===== src/rtl/wb_stage.sv =====
// Write-back stage: GPR write port with load extension, architectural HI/LO,
// and a minimal CP0 (Count/Compare/Status/Cause/EPC) with timer interrupt.
module wb_stage (
  input  logic        clk,
  input  logic        rst_n,
  input  logic [31:0] wr_dout,
  input  logic [31:0] wr_result,
  input  logic [31:0] wr_HL,
  input  logic [63:0] wr_mult,
  input  logic [31:0] wr_busA_mux2,
  input  logic [31:0] wr_busB_mux2,
  input  logic [4:0]  wr_rw,
  input  logic        wr_regWr,
  input  logic        wr_multWr,
  input  logic        wr_Highin,
  input  logic        wr_Lowin,
  input  logic [1:0]  wr_memtoreg,
  input  logic [5:0]  wr_op,
  input  logic [2:0]  wr_cp0op,
  input  logic [4:0]  wr_cs,
  input  logic [2:0]  wr_sel,
  input  logic [31:0] wr_cp0_dout,
  input  logic [4:0]  cp0_raddr,
  output logic        rf_we,
  output logic [4:0]  rf_waddr,
  output logic [31:0] rf_wdata,
  output logic [31:0] hi,
  output logic [31:0] lo,
  output logic [31:0] cp0_rdata,
  output logic [31:0] cp0_status,
  output logic [31:0] cp0_cause,
  output logic [31:0] cp0_epc,
  output logic        timer_irq
);

  localparam int unsigned XLEN = 32;

  localparam logic [5:0] OP_LB  = 6'h20;
  localparam logic [5:0] OP_LH  = 6'h21;
  localparam logic [5:0] OP_LBU = 6'h24;
  localparam logic [5:0] OP_LHU = 6'h25;

  localparam logic [2:0] CP0OP_MTC0 = 3'd1;
  localparam logic [2:0] CP0OP_ERET = 3'd2;

  localparam logic [4:0] CP0_COUNT   = 5'd9;
  localparam logic [4:0] CP0_COMPARE = 5'd11;
  localparam logic [4:0] CP0_STATUS  = 5'd12;
  localparam logic [4:0] CP0_CAUSE   = 5'd13;
  localparam logic [4:0] CP0_EPC     = 5'd14;

  localparam logic [XLEN-1:0] STATUS_MASK = 32'h0000_FF03;
  localparam logic [XLEN-1:0] CAUSE_MASK  = 32'h0000_0300;

  logic [7:0]      w_byte;
  logic [15:0]     w_half;
  logic [XLEN-1:0] w_load;

  logic            w_mtc0;
  logic            w_eret;
  logic            w_wr_count;
  logic            w_wr_compare;
  logic            w_wr_status;
  logic            w_wr_cause;
  logic            w_wr_epc;
  logic [XLEN-1:0] w_wmask;
  logic [XLEN-1:0] w_wdata_m;
  logic [XLEN-1:0] w_count_nxt;
  logic            w_match;
  logic [XLEN-1:0] w_rd_reg;

  logic [XLEN-1:0] r_hi;
  logic [XLEN-1:0] r_lo;
  logic [XLEN-1:0] r_count;
  logic [XLEN-1:0] r_compare;
  logic [XLEN-1:0] r_status;
  logic [1:0]      r_cause_sw;
  logic            r_cause_ip7;
  logic [XLEN-1:0] r_epc;

  // Little-endian byte/half pick and extension by opcode
  always_comb begin
    w_byte = 8'h00;
    w_half = 16'h0000;
    w_load = wr_dout;
    case (wr_result[1:0])
      2'd0:    w_byte = wr_dout[7:0];
      2'd1:    w_byte = wr_dout[15:8];
      2'd2:    w_byte = wr_dout[23:16];
      default: w_byte = wr_dout[31:24];
    endcase
    w_half = wr_result[1] ? wr_dout[31:16] : wr_dout[15:0];
    case (wr_op)
      OP_LB:   w_load = {{24{w_byte[7]}}, w_byte};
      OP_LBU:  w_load = {24'h000000, w_byte};
      OP_LH:   w_load = {{16{w_half[15]}}, w_half};
      OP_LHU:  w_load = {16'h0000, w_half};
      default: w_load = wr_dout;
    endcase
  end

  always_comb begin
    rf_wdata = wr_result;
    case (wr_memtoreg)
      2'd0:    rf_wdata = wr_result;
      2'd1:    rf_wdata = w_load;
      2'd2:    rf_wdata = wr_HL;
      default: rf_wdata = wr_cp0_dout;
    endcase
  end

  assign rf_we    = wr_regWr & (wr_rw != 5'd0);
  assign rf_waddr = wr_rw;

  // CP0 write decode; selects other than 0 never reach a register
  assign w_mtc0       = (wr_cp0op == CP0OP_MTC0) && (wr_sel == 3'd0);
  assign w_eret       = (wr_cp0op == CP0OP_ERET);
  assign w_wr_count   = w_mtc0 && (wr_cs == CP0_COUNT);
  assign w_wr_compare = w_mtc0 && (wr_cs == CP0_COMPARE);
  assign w_wr_status  = w_mtc0 && (wr_cs == CP0_STATUS);
  assign w_wr_cause   = w_mtc0 && (wr_cs == CP0_CAUSE);
  assign w_wr_epc     = w_mtc0 && (wr_cs == CP0_EPC);

  always_comb begin
    w_wmask = '0;
    case (wr_cs)
      CP0_COUNT, CP0_COMPARE, CP0_EPC: w_wmask = '1;
      CP0_STATUS:                      w_wmask = STATUS_MASK;
      CP0_CAUSE:                       w_wmask = CAUSE_MASK;
      default:                         w_wmask = '0;
    endcase
  end

  assign w_wdata_m   = wr_busB_mux2 & w_wmask;
  // A software write to Count replaces this cycle's increment
  assign w_count_nxt = w_wr_count ? wr_busB_mux2 : r_count + XLEN'(1);
  assign w_match     = (w_count_nxt == r_compare);

  always_ff @(posedge clk or negedge rst_n) begin
    if (!rst_n) begin
      r_hi <= '0;
      r_lo <= '0;
    end else if (wr_multWr) begin
      r_hi <= wr_mult[63:32];
      r_lo <= wr_mult[31:0];
    end else begin
      if (wr_Highin) r_hi <= wr_busA_mux2;
      if (wr_Lowin)  r_lo <= wr_busA_mux2;
    end
  end

  always_ff @(posedge clk or negedge rst_n) begin
    if (!rst_n) begin
      r_count     <= '0;
      r_compare   <= '1;
      r_status    <= '0;
      r_cause_sw  <= 2'b00;
      r_cause_ip7 <= 1'b0;
      r_epc       <= '0;
    end else begin
      r_count <= w_count_nxt;
      if (w_wr_compare) r_compare <= wr_busB_mux2;
      if (w_wr_status)  r_status <= wr_busB_mux2 & STATUS_MASK;
      else if (w_eret)  r_status[1] <= 1'b0;
      if (w_wr_cause)   r_cause_sw <= wr_busB_mux2[9:8];
      // Compare write acknowledges the timer even on a coincident match
      if (w_wr_compare) r_cause_ip7 <= 1'b0;
      else if (w_match) r_cause_ip7 <= 1'b1;
      if (w_wr_epc)     r_epc <= wr_busB_mux2;
    end
  end

  assign hi         = r_hi;
  assign lo         = r_lo;
  assign cp0_status = r_status;
  assign cp0_cause  = {16'h0000, r_cause_ip7, 5'b00000, r_cause_sw, 8'h00};
  assign cp0_epc    = r_epc;
  assign timer_irq  = r_cause_ip7 & r_status[15] & r_status[0] & ~r_status[1];

  always_comb begin
    w_rd_reg = '0;
    case (cp0_raddr)
      CP0_COUNT:   w_rd_reg = r_count;
      CP0_COMPARE: w_rd_reg = r_compare;
      CP0_STATUS:  w_rd_reg = r_status;
      CP0_CAUSE:   w_rd_reg = cp0_cause;
      CP0_EPC:     w_rd_reg = r_epc;
      default:     w_rd_reg = '0;
    endcase
  end

  assign cp0_rdata = (w_mtc0 && (wr_cs == cp0_raddr)) ? w_wdata_m : w_rd_reg;

endmodule


===== config.mk =====
export PLATFORM = asap7
export DESIGN_NAME = wb_stage
export DESIGN_NICKNAME = d
export VERILOG_FILES = /design/src/rtl/wb_stage.sv
export SDC_FILE = /design/constraint.sdc
export NUM_CORES = 1
export LEC_CHECK = 0
export CELL_PAD_IN_SITES_DETAIL_PLACEMENT = 0
export CELL_PAD_IN_SITES_GLOBAL_PLACEMENT = 2
export CORE_MARGIN = 1.5
export CORE_UTILIZATION = 35
export CORNER = BC
export CTS_CLUSTER_SIZE = 40
export DETAILED_ROUTE_END_ITERATION = 6
export DONT_BUFFER_PORTS = 1
export PLACE_DENSITY = 0.72
export SLEW_MARGIN = 20
export SYNTH_ARGS = -nofsm -noshare
export SYNTH_HDL_FRONTEND = slang
export SYNTH_SLANG_ARGS = --single-unit

===== constraint.sdc =====
# times in ps, capacitances in fF
create_clock -name clk -period 581 [get_ports clk]
set_clock_uncertainty 15 [all_clocks]
set_input_delay 87.15 -clock clk [delete_from_list [all_inputs] [get_ports clk]]
set_output_delay 87.15 -clock clk [all_outputs]
set_load 1 [all_outputs]

==> metrics.csv, run 1 <==
stage,metric,value,unit
sta,TNS Setup,0,ps
sta,period utilization,71.27,%
layout,number of inserted diodes,0,
cts,Clk Tree Root Cell,BUFx8,
route,wire length on M4,813,µm
route,DRC errors left,0,
cts,CTS tree,done,
synthesis,Syn Inst Count,1555,
global_routing,total global routing track utilization,10.01,%
sta,Final Critical Period,414.1,ps
placed_design,Post-Place Cells,1788,
synthesis,Yosys top cell by area,DFFASRHQNx1,
route,detailed-router iteration count before antenna repair,4,
die,core area,541.7,µm²
route,DRT iter0 DRCs,217,
placed_design,GP Congestion,0.5877,
setup_path,Critical Path End Type,output port,
global_routing,grt M2 use,19.54,%
sta,max_slew headroom,35.07,%
global_routing,M4 usage,6.583,%
route,M2 wire length,2.099,mm
min_path,Hold Path Stages,1,
synthesis,top-area cell type share of the netlist area,34.32,%
synthesis,Synth area leaders,"DFFASRHQNx1 34%, OA21x2 8.2%, AO21x1 7.5%",
min_path,Worst Hold Class,in2reg,
power_and_ir_drop,Total Power,1.239,mW
placed_design,Port-buffer cells,0,
setup_path,CP startpoint kind,input port,
sta,Final Slew Violations,0,
cts,largest buffer count on any clock path,2,
die,effective utilization at floorplan,35.27,%
min_path,worst hold start,wr_mult[7],
route,final WL,6.091,mm
setup_path,worst r2r dst,r_cause_ip7,
synthesis,Main synth FF type,DFFASRHQNx1,
synthesis,"Warnings, synthesis",1,
layout,cell area after layout,205.5,µm²
sta,Fin. Hold Viols,0,
setup_path,r2r startpoint,r_count[0],
route,M3 routed WL,2.678,mm
setup_path,Reg2Reg Setup Slack,179,ps
global_routing,maximum number of pins on one net before global-route repair,174,
placed_design,hpwl dp,4.608,mm
power_and_ir_drop,Max VDD drop,2.689,mV
die,Die Y-Extent,26.36,µm
global_routing,vias in the first global route,13360,
die,Die X,26.36,µm
synthesis,top-count cell post-synth,DFFASRHQNx1,
power_and_ir_drop,leak pwr,118.4,nW
route,routed len/inst,3.282,µm
status,outcome,"complete, no violations",
cts,Setup Buffers After CTS,0,
global_routing,total gr overflow,0,
global_routing,first-pass GRT wire length,8.533,mm
synthesis,fraction of registers with async set/reset,100.0,%
synthesis,Syn Std Cell Area,191.1,µm²
die,full die area,695.1,µm²
layout,fin util,37.93,%
power_and_ir_drop,cell area power density,6028,nW/µm²
placed_design,placed inst area,193.9,µm²
setup_path,worst-path maximum fanout,24,
cts,htree depth,4,
synthesis,synthesized area per cell,0.1229,µm²
route,DRT antenna net count,0,
global_routing,grt peak-use layer,M2,
die,FP Rows,86,
sta,Final setup viols,0,
run,Max Cap Viol,0,
cts,Skew-Pair Late Insertion Delay,70,ps
min_path,Hold EP,lo[7],
synthesis,"flops & latches, synth",173,
sta,Peak Freq,2415,MHz
setup_path,Worst Setup Path Type,in2out,
sta,Worst-Margin Slew,207.8,ps
synthesis,sequential element share of the synthesized area,34.32,%
synthesis,most frequent cells after synthesis,"173 x DFFASRHQNx1, 172 x INVx1, 163 x AO21x1",
layout,area added between synthesis and finish,7.531,%
setup_path,Worst EP required,479,ps
sta,RSZ-0062 raised after global routing,no,
route,vias per cell,8.070,
layout,fraction of layout cells with a size suffix above 1,28.56,%
route,DR vias,14980,
synthesis,Netlist cell types,41,
setup_path,FF-to-FF path depth,9,
layout,Nets,1962,
die,Ports,522,
cts,Sink Count,173,
cts,number of buffers created by CTS,17,
layout,"non-filler cells, final",1856,
setup_path,Worst EP arrival,312,ps
global_routing,grt M3 use,18.37,%
cts,clk slew on worst S/H paths,13,ps
[cell usage in the layout (no fill, tap or decap), types with 29 or more instances in the layout]
cell         netlist  layout
AO21x1           163     163
TIEHIx1            1     173
BUFx2            159      34
OA211x2           41      41
NOR2x1           111     111
TIELOx1            1      51
AND2x2           126     126
NAND2x1          111     111
OR3x1             96      96
AO22x1            34      34
OA222x2           29      29
DFFASRHQNx1      173     173
INVx1            172     172
OA21x2           154     154
[metal layers]
| layer | vias up | part of all wire [%] |
|---|---|---|
| M1 | 5261 | - |
| M2 | 8175 | 34 |
| M3 | 1163 | 44 |
| M4 | 377 | 13 |
| M5 | 2 | 8.2 |
| M6 | 0 | 0 |
| M7 | - | 0 |
[through the flow]
stage | hold WS (ps) | worst slack [ps]
3_3_place_gp | 33.24 | 155.8
4_1_cts | 0.9164 | 172.9
5_1_grt | 0.1317 | 159.9
2_1_floorplan | 31.91 | 211.6
3_5_place_dp | 33.24 | 149.9
6_report | 3.343 | 166.9
[power by group]
part           switching, mW  internal, mW
Clock                  0.230         0.299
Combinational          0.119         0.143
Sequential            0.0392         0.408
Total                  0.388         0.851
[repair_timing]
item / in CTS / in global routing
setup endpoints to repair: 0 / 0
hold buffers: 0 / 33
hold endpoints to repair: 0 / 43
gates resized for setup: 0 / 0
[area by class of cell]
class	count	area [µm²]
sequential	173	65.58
clock inverter	13	2.654
fill	2829	336.2
tap	172	5.016
inverter	172	7.523
clock buffer	19	5.613
multi-input combinational	1041	105.4
timing repair buffer	42	3.893
tie	224	9.798
[logic make-up after synthesis]
family	after synthesis	share of synthesized area, %
buffers and inverters	339	10.49
other	2	0.04578
AOI/OAI and AO/OA	467	26.70
DFF	173	34.32
and+or+nand+nor	542	25.75
xor gates and xnor gates	32	2.694
[worst max-delay path, stage by stage]
cell and delay, ps:
INVx1 49, AO21x1 39, NAND2x1 12, AO21x1 18, NOR3x1 23, OR3x1 29
OA211x2 26, AO21x1 18
[how the worst max path moves through the flow]
stage | from | end | slack [ps] | cells past startpoint
final | wr_result[1] | rf_wdata[11] | 167 | 8
after global routing | wr_result[1] | rf_wdata[11] | 160 | 8
after CTS | wr_sel[0] | cp0_rdata[14] | 173 | 6
after detailed placement | wr_cs[2] | r_cause_ip7 | 150 | 9
after global placement | wr_cs[2] | r_cause_ip7 | 156 | 9
after floorplan | wr_cs[1] | r_cause_ip7 | 212 | 11
[state kept, by name, indices dropped and copies added (netlist names)]
name	cells
r_compare	32
r_cause_ip7	1
lo	32
r_count	32
hi	32
cp0_status	10
cp0_epc	32
r_cause_sw	2
Power figures use the tool's default switching activity.
==> inputs of run 2 (changes only) <==
- ABC_AREA: not set -> 1
- PLACE_DENSITY: 0.72 -> 0.75
- clock period: 581 -> 340 ps (I/O delays scaled with it)
==> run 2 against run 1 <==
Compared with the run above:
- non-clock buffer count increased by 305
- synthesized cell count increased by 3.5%
- sequential power increased by 43%
- largest power group unchanged
==> metrics.csv, run 2 <==
stage,metric,value,unit,change
layout,fin util,42.12,%,+4.2 points
synthesis,"flops & latches, synth",173,,unchanged
min_path,Hold Path Stages,3,,+2
global_routing,first-pass GRT wire length,9.953,mm,+17%
synthesis,sequential element share of the synthesized area,33.13,%,-1.2 points
sta,RSZ-0062 raised after global routing,no,,
synthesis,synthesized area per cell,0.1229,µm²,about the same
synthesis,Netlist cell types,41,,unchanged
min_path,Worst Hold Class,in2reg,,
sta,TNS Setup,0,ps,unchanged
sta,period utilization,92.12,%,
synthesis,fraction of registers with async set/reset,100.0,%,unchanged
run,Max Cap Viol,0,,unchanged
power_and_ir_drop,Logic pwr share,30.2,%,+9.0 points
route,vias per cell,7.867,,-2.5%
min_path,worst hold start,wr_busA_mux2[9],,
synthesis,top-count cell post-synth,INVx1,,
setup_path,worst-path maximum fanout,8,,-67%
die,Ports,522,,unchanged
cts,number of buffers created by CTS,17,,unchanged
setup_path,r2r startpoint,r_count[0],,
die,effective utilization at floorplan,35.46,%,+0.19 points
placed_design,Port-buffer cells,0,,unchanged
route,routed len/inst,3.160,µm,-3.7%
power_and_ir_drop,cell area power density,9333,nW/µm²,+55%
power_and_ir_drop,leak pwr,121.7,nW,+2.8%
route,DRT antenna net count,0,,unchanged
layout,Nets,2334,,+19%
placed_design,hpwl dp,5.170,mm,+12%
cts,clk slew on worst S/H paths,12,ps,-2 ps
synthesis,Syn Inst Count,1610,,+3.5%
sta,Worst-Margin Slew,198.5,ps,-9.273 ps
die,Die X,26.78,µm,+1.6%
placed_design,placed inst area,203.5,µm²,+4.9%
status,outcome,"complete, no violations",,
synthesis,top-area cell type share of the netlist area,33.13,%,-1.2 points
layout,"commonest non-fill, non-tap cells in the layout","317 x BUFx2, 255 x INVx1, 173 x DFFASRHQNx1, 173 x TIEHIx1, 147 x NOR2x1",,
global_routing,total gr overflow,0,,unchanged
cts,CTS tree,done,,
setup_path,FF-to-FF path depth,13,,+4
placed_design,GP Congestion,0.6080,,+3.5%
die,Die Y-Extent,26.78,µm,+1.6%
sta,setup ws final,26.78,ps,-140.1 ps
global_routing,total global routing track utilization,11.53,%,+1.5 points
setup_path,Worst EP arrival,343,ps,+31 ps
layout,fraction of layout cells with a size suffix above 1,26.07,%,-2.5 points
cts,largest buffer count on any clock path,2,,unchanged
synthesis,Main synth FF type,DFFASRHQNx1,,
sta,Fin. Hold Viols,0,,unchanged
cts,Clk Tree Root Cell,BUFx8,,
sta,max_slew headroom,37.96,%,+2.9 points
power_and_ir_drop,switch share,36.61,%,+5.3 points
power_and_ir_drop,Max VDD drop,4.857,mV,+81%
power_and_ir_drop,clock network fraction of total power,40.6,%,-2.1 points
synthesis,Syn Std Cell Area,197.9,µm²,+3.6%
power_and_ir_drop,net switching power,803.3,µW,+110%
synthesis,Yosys top cell by area,DFFASRHQNx1,,
sta,Final Critical Period,313.2,ps,
synthesis,"Warnings, synthesis",1,,unchanged
layout,"non-filler cells, final",2230,,+20%
setup_path,Critical Path End Type,flop,,
route,detailed-router iteration count before antenna repair,4,,unchanged
min_path,Hold EP,hi[9],,
global_routing,maximum number of pins on one net before global-route repair,165,,-5.2%
power_and_ir_drop,Total Power,2.194,mW,+77%
route,final WL,7.047,mm,+16%
cts,Skew-Pair Late Insertion Delay,65,ps,-5 ps
layout,"most common cell after layout, fill and taps aside",BUFx2,,
route,DRC errors left,0,,unchanged
layout,number of inserted diodes,0,,unchanged
synthesis,most frequent cells after synthesis,"255 x INVx1, 173 x DFFASRHQNx1, 148 x NOR2x1",,
power_and_ir_drop,sequential share of power,29.2,%,-6.9 points
cts,htree depth,4,,unchanged
sta,Final setup viols,0,,unchanged
die,full die area,717.2,µm²,+3.2%
placed_design,Post-Place Cells,1878,,+5.0%
sta,Min Hold Slack,3.232,ps,-0.1108 ps
layout,area added between synthesis and finish,18.76,%,
layout,cell area after layout,235.1,µm²,+14%
setup_path,worst r2r dst,r_cause_ip7,,
setup_path,CP startpoint kind,flop,,
setup_path,Worst EP required,370,ps,-109 ps
sta,Final Slew Violations,0,,unchanged
setup_path,Reg2Reg Setup Slack,27,ps,-152 ps
power_and_ir_drop,internal cell power,1.391,mW,+63%
setup_path,Worst Setup Path Type,reg2reg,,
die,core area,558.1,µm²,+3.0%
die,FP Rows,87,,+1.2%
sta,Peak Freq,3193,MHz,
cts,Sink Count,173,,unchanged
route,DRT iter0 DRCs,463,,+110%
global_routing,vias in the first global route,16040,,+20%
route,DR vias,17540,,+17%
placed_design,Place WS,32.02,ps,-117.9 ps
synthesis,Synth area leaders,"DFFASRHQNx1 33%, AO221x1 7.1%, NOR2x1 6.5%",,
## run 2: changes by cell type in the layout (fill, tap and decap cells not counted), moves of 47 or more
cell	before	now
BUFx2	34	317
OA21x2	154	25
OR3x1	96	0
AO221x1	5	96
INVx1	172	255
AND3x1	22	95
AO22x1	34	85
AND2x2	126	78
AOI21x1	6	53
## run 2: power groups by stage
stage          Sequential, mW  Combinational [mW]  Clock [mW]
6_report                0.641               0.663       0.890
3_5_place_dp            0.653               0.529           0
4_1_cts                 0.642               0.655       0.898
5_1_grt                 0.643               0.695       0.926
2_1_floorplan           0.640               0.508           0
3_3_place_gp            0.653               0.528           0
## run 2: area by class of cell
class	count	area (µm²)
repair buffers	347	26.58
tie cells	224	9.798
multi-input cells	1022	109.1
clock buffers	19	5.715
clock inverters	13	1.881
inverters	258	11.36
flip-flops and latches	173	65.58
fillers	2836	323.1
well taps	174	5.074
## run 2: what timing repair did
item	4_1_cts	5_1_grt
endpoints found under the hold margin	335	2
setup buffers	0	0
hold buffers	316	2
endpoints found under the setup margin	0	0
## run 2: cell families after synthesis
family	synth area share, %
flip-flops	33.13
AND/OR/NAND/NOR	24.26
other	0.04420
buffers and inverters	11.77
AO/OA/AOI/OAI	29.33
XOR/XNOR	1.459
## run 2: worst max-delay path, cell delays in order (launching register included)
cell	delay (ps)
DFFASRHQNx1	61
NOR2x2	21
NAND2x2	29
NOR2x2	20
NAND2x2	19
NOR2x1	26
AOI21x1	14
OAI21x1	9
NAND2x1	13
XOR2x2	27
NAND2x1	7
NOR2x1	11
NAND3x1	9
AOI21x1	9
## run 2: how the worst max path moves through the flow
stage	start	end	slack, ps	cells after the start
2_1_floorplan	wr_result[1]	rf_wdata[22]	36	10
3_3_place_gp	wr_cp0op[0]	r_cause_ip7	33	16
3_5_place_dp	wr_cp0op[0]	r_cause_ip7	32	16
4_1_cts	r_count[0]	r_cause_ip7	29	13
5_1_grt	r_count[0]	r_cause_ip7	16	13
6_report	r_count[0]	r_cause_ip7	27	13
## run 2: metal layers
metal / vias to the layer above / wire (µm) / GRT usage [%]
M1: 6082 / - / -
M2: 9457 / 2214 / 22.54
M3: 1589 / 3306 / 22.99
M4: 406 / 1036 / 6.305
M5: 4 / 485 / 4.755
M6: 6 / 4 / 0.06974
M7: - / 0 / 0
==> inputs of run 3 (changes only) <==
- CORE_ASPECT_RATIO: not set -> 0.8
==> run 3 against run 2 <==
Compared with the run above:
- sequential share of layout area decreased by 0.58 points
- sequential cell count unchanged
- combinational power is essentially flat
- clock power rose by 5.4%
- first-iteration DRC count grew 3.9%
- wire length fell by 1.3%
- critical path type unchanged
- critical endpoint unchanged
- largest cell class unchanged
==> metrics.csv, run 3 (same netlist as run 2, synthesis figures left out) <==
stage,metric,value,unit,change
die,Die Y-Extent,24.27,µm,-9.4%
sta,Final Slew Violations,0,,unchanged
die,Die X,29.59,µm,+10%
die,full die area,718.1,µm²,+0.13%
placed_design,Place WS,29.84,ps,-2.181 ps
cts,Skew-Pair Late Insertion Delay,67,ps,+2 ps
power_and_ir_drop,sequential share of power,28.7,%,-0.5 points
layout,fill count,2843,,+0.25%
power_and_ir_drop,cell area power density,9351,nW/µm²,+0.19%
cts,hold_buf cts,336,,+6.3%
setup_path,worst r2r dst,r_cause_ip7,,
sta,RSZ-0062 raised after global routing,no,,
setup_path,crit path to,r_cause_ip7,,
status,outcome,"complete, no violations",,
layout,"commonest non-fill, non-tap cells in the layout","337 x BUFx2, 255 x INVx1, 173 x DFFASRHQNx1, 173 x TIEHIx1, 147 x NOR2x1",,
route,DRC errors left,0,,unchanged
power_and_ir_drop,leak pwr,124.3,nW,+2.1%
layout,"non-filler cells, final",2277,,+2.1%
sta,Fin. Hold Viols,0,,unchanged
setup_path,Worst EP required,375,ps,+6 ps
route,DRT iter0 DRCs,481,,+3.9%
sta,setup ws final,31.76,ps,+4.988 ps
sta,Worst-Margin Slew,176.5,ps,-22.00 ps
die,core area,559.5,µm²,+0.25%
global_routing,total global routing track utilization,11.28,%,-0.25 points
route,DR vias,17580,,+0.21%
route,M2 wire length,2.330,mm,+5.2%
sta,Peak Freq,3244,MHz,+1.6%
power_and_ir_drop,Max VDD drop,5.277,mV,+8.6%
sta,Final setup viols,0,,unchanged
setup_path,FF-to-FF path depth,13,,unchanged
placed_design,GP Congestion,0.6067,,-0.21%
cts,Setup Buffers After CTS,0,,unchanged
route,max layer used,M5,,
setup_path,CP max stage cell,DFFASRHQNx1,,
sta,period utilization,90.66,%,-1.5 points
setup_path,Worst path max stage delay,58,ps,-3 ps
route,routed len/inst,3.055,µm,-3.3%
layout,fraction of layout cells with a size suffix above 1,26.96,%,+0.89 points
setup_path,WP buf/inv,0,,unchanged
cts,htree depth,4,,unchanged
global_routing,vias in the first global route,16140,,+0.62%
route,M3 routed WL,3.061,mm,-7.4%
sta,max_slew headroom,44.84,%,+6.9 points
setup_path,Crit path depth,13,,unchanged
cts,CTS tree,done,,
power_and_ir_drop,clock network fraction of total power,41.8,%,+1.2 points
placed_design,hpwl dp,5.132,mm,-0.73%
setup_path,Critical Path End Type,flop,,
route,vias per cell,7.721,,-1.9%
setup_path,crit path from,r_count[1],,
cts,Sink Count,173,,unchanged
layout,area added between synthesis and finish,21.30,%,
global_routing,maximum number of pins on one net before global-route repair,140,,-15%
power_and_ir_drop,Logic pwr share,29.6,%,-0.6 points
setup_path,Worst Setup Path Type,reg2reg,,
power_and_ir_drop,net switching power,854.5,µW,+6.4%
cts,cts repair resizes,0,,
route,detailed-router iteration count before antenna repair,4,,unchanged
route,wire length on M4,1.052,mm,+1.5%
power_and_ir_drop,internal cell power,1.390,mW,about the same
cts,Clk Tree Root Cell,BUFx8,,
die,effective utilization at floorplan,35.37,%,-0.089 points
setup_path,CP startpoint kind,flop,,
layout,number of inserted diodes,0,,unchanged
route,final WL,6.956,mm,-1.3%
setup_path,crit-path cells,NOR2x2 > NAND2x2 > NOR2x2 > NAND2x2 > NOR2x1 > AOI21x1 > OAI21x1 > NAND2x1 > XOR2x2 > NAND2x1 > NOR2x1 > NAND3x1 > AOI21x1,,
cts,largest buffer count on any clock path,2,,unchanged
die,FP Rows,78,,-10%
setup_path,r2r startpoint,r_count[1],,
layout,Nets,2359,,+1.1%
min_path,Worst Hold Class,in2async,,
placed_design,placed inst area,205.3,µm²,+0.87%
run,Max Cap Viol,0,,unchanged
route,DRT antenna net count,0,,unchanged
setup_path,worst-path maximum fanout,8,,unchanged
power_and_ir_drop,switch share,38.06,%,+1.4 points
sta,TNS Setup,0,ps,unchanged
setup_path,Reg2Reg Setup Slack,32,ps,+5 ps
setup_path,Worst EP arrival,344,ps,about the same
setup_path,CP top delay family,simple AND/OR/NAND/NOR gates,,
global_routing,total gr overflow,0,,unchanged
global_routing,first-pass GRT wire length,9.868,mm,-0.85%
layout,cell area after layout,240.1,µm²,+2.1%
placed_design,Port-buffer cells,0,,unchanged
cts,number of buffers created by CTS,17,,unchanged
sta,Final Critical Period,308.2,ps,-4.988 ps
die,Ports,522,,unchanged
layout,"most common cell after layout, fill and taps aside",BUFx2,,
cts,clk slew on worst S/H paths,13,ps,about the same
placed_design,Post-Place Cells,1907,,+1.5%
## run 3: cell types whose count changed in the layout (fill, tap and decap cells not counted), moves of 3 or more
cell	previous run	this run
BUFx3	22	25
CKINVDCx8	0	4
BUFx6f	5	8
BUFx2	317	337
CKINVDCx6p67	1	8
INVx4	6	2
## run 3: final cells by class
cell class,instances,area [µm²],share of cell area (%)
Multi-Input combinational cell,1022,109.1,45.43
Clock buffer,17,5.307,2.210
Clock inverter,15,4.461,1.858
Tap cell,196,5.715,2.381
Sequential cell,173,65.58,27.32
Inverter,258,11.36,4.731
Tie cell,224,9.798,4.081
Timing Repair Buffer,372,28.80,11.99
## run 3: layer usage
| layer | vias to the layer above | global-route usage [%] |
|---|---|---|
| M3 | 1585 | 21.17 |
| M6 | 0 | 0 |
| M2 | 9438 | 23.34 |
| M1 | 6132 | - |
| M5 | 0 | 4.885 |
| M7 | - | 0 |
| M4 | 426 | 6.373 |
## run 3: per-stage QoR
step	power, mW	hold slack [ps]	utilization, %
finish	2.245	1.108	42.91
global route	2.318	0.6666	42.91
floorplan	1.148	10.21	-
CTS	2.250	0.08636	42.82
global placement	1.177	25.55	36.62
detailed placement	1.191	24.85	36.69
## run 3: power by group through the flow
stage | Clock (mW) | Sequential (mW) | Combinational, mW
floorplan | 0 | 0.640 | 0.508
CTS | 0.950 | 0.643 | 0.657
finish | 0.938 | 0.643 | 0.664
global route | 0.978 | 0.646 | 0.694
global placement | 0 | 0.655 | 0.522
detailed placement | 0 | 0.655 | 0.536
## run 3: worst min path at each step
stage | to | slack (ps) | cells past startpoint
floorplan | r_compare[0] | 10 | 0
global placement | r_cause_ip7 | 26 | 1
detailed placement | r_cause_ip7 | 25 | 1
CTS | lo[22] | 0.09 | 3
global route | r_compare[5] | 0.7 | 3
finish | cp0_status[8] | 1 | 2
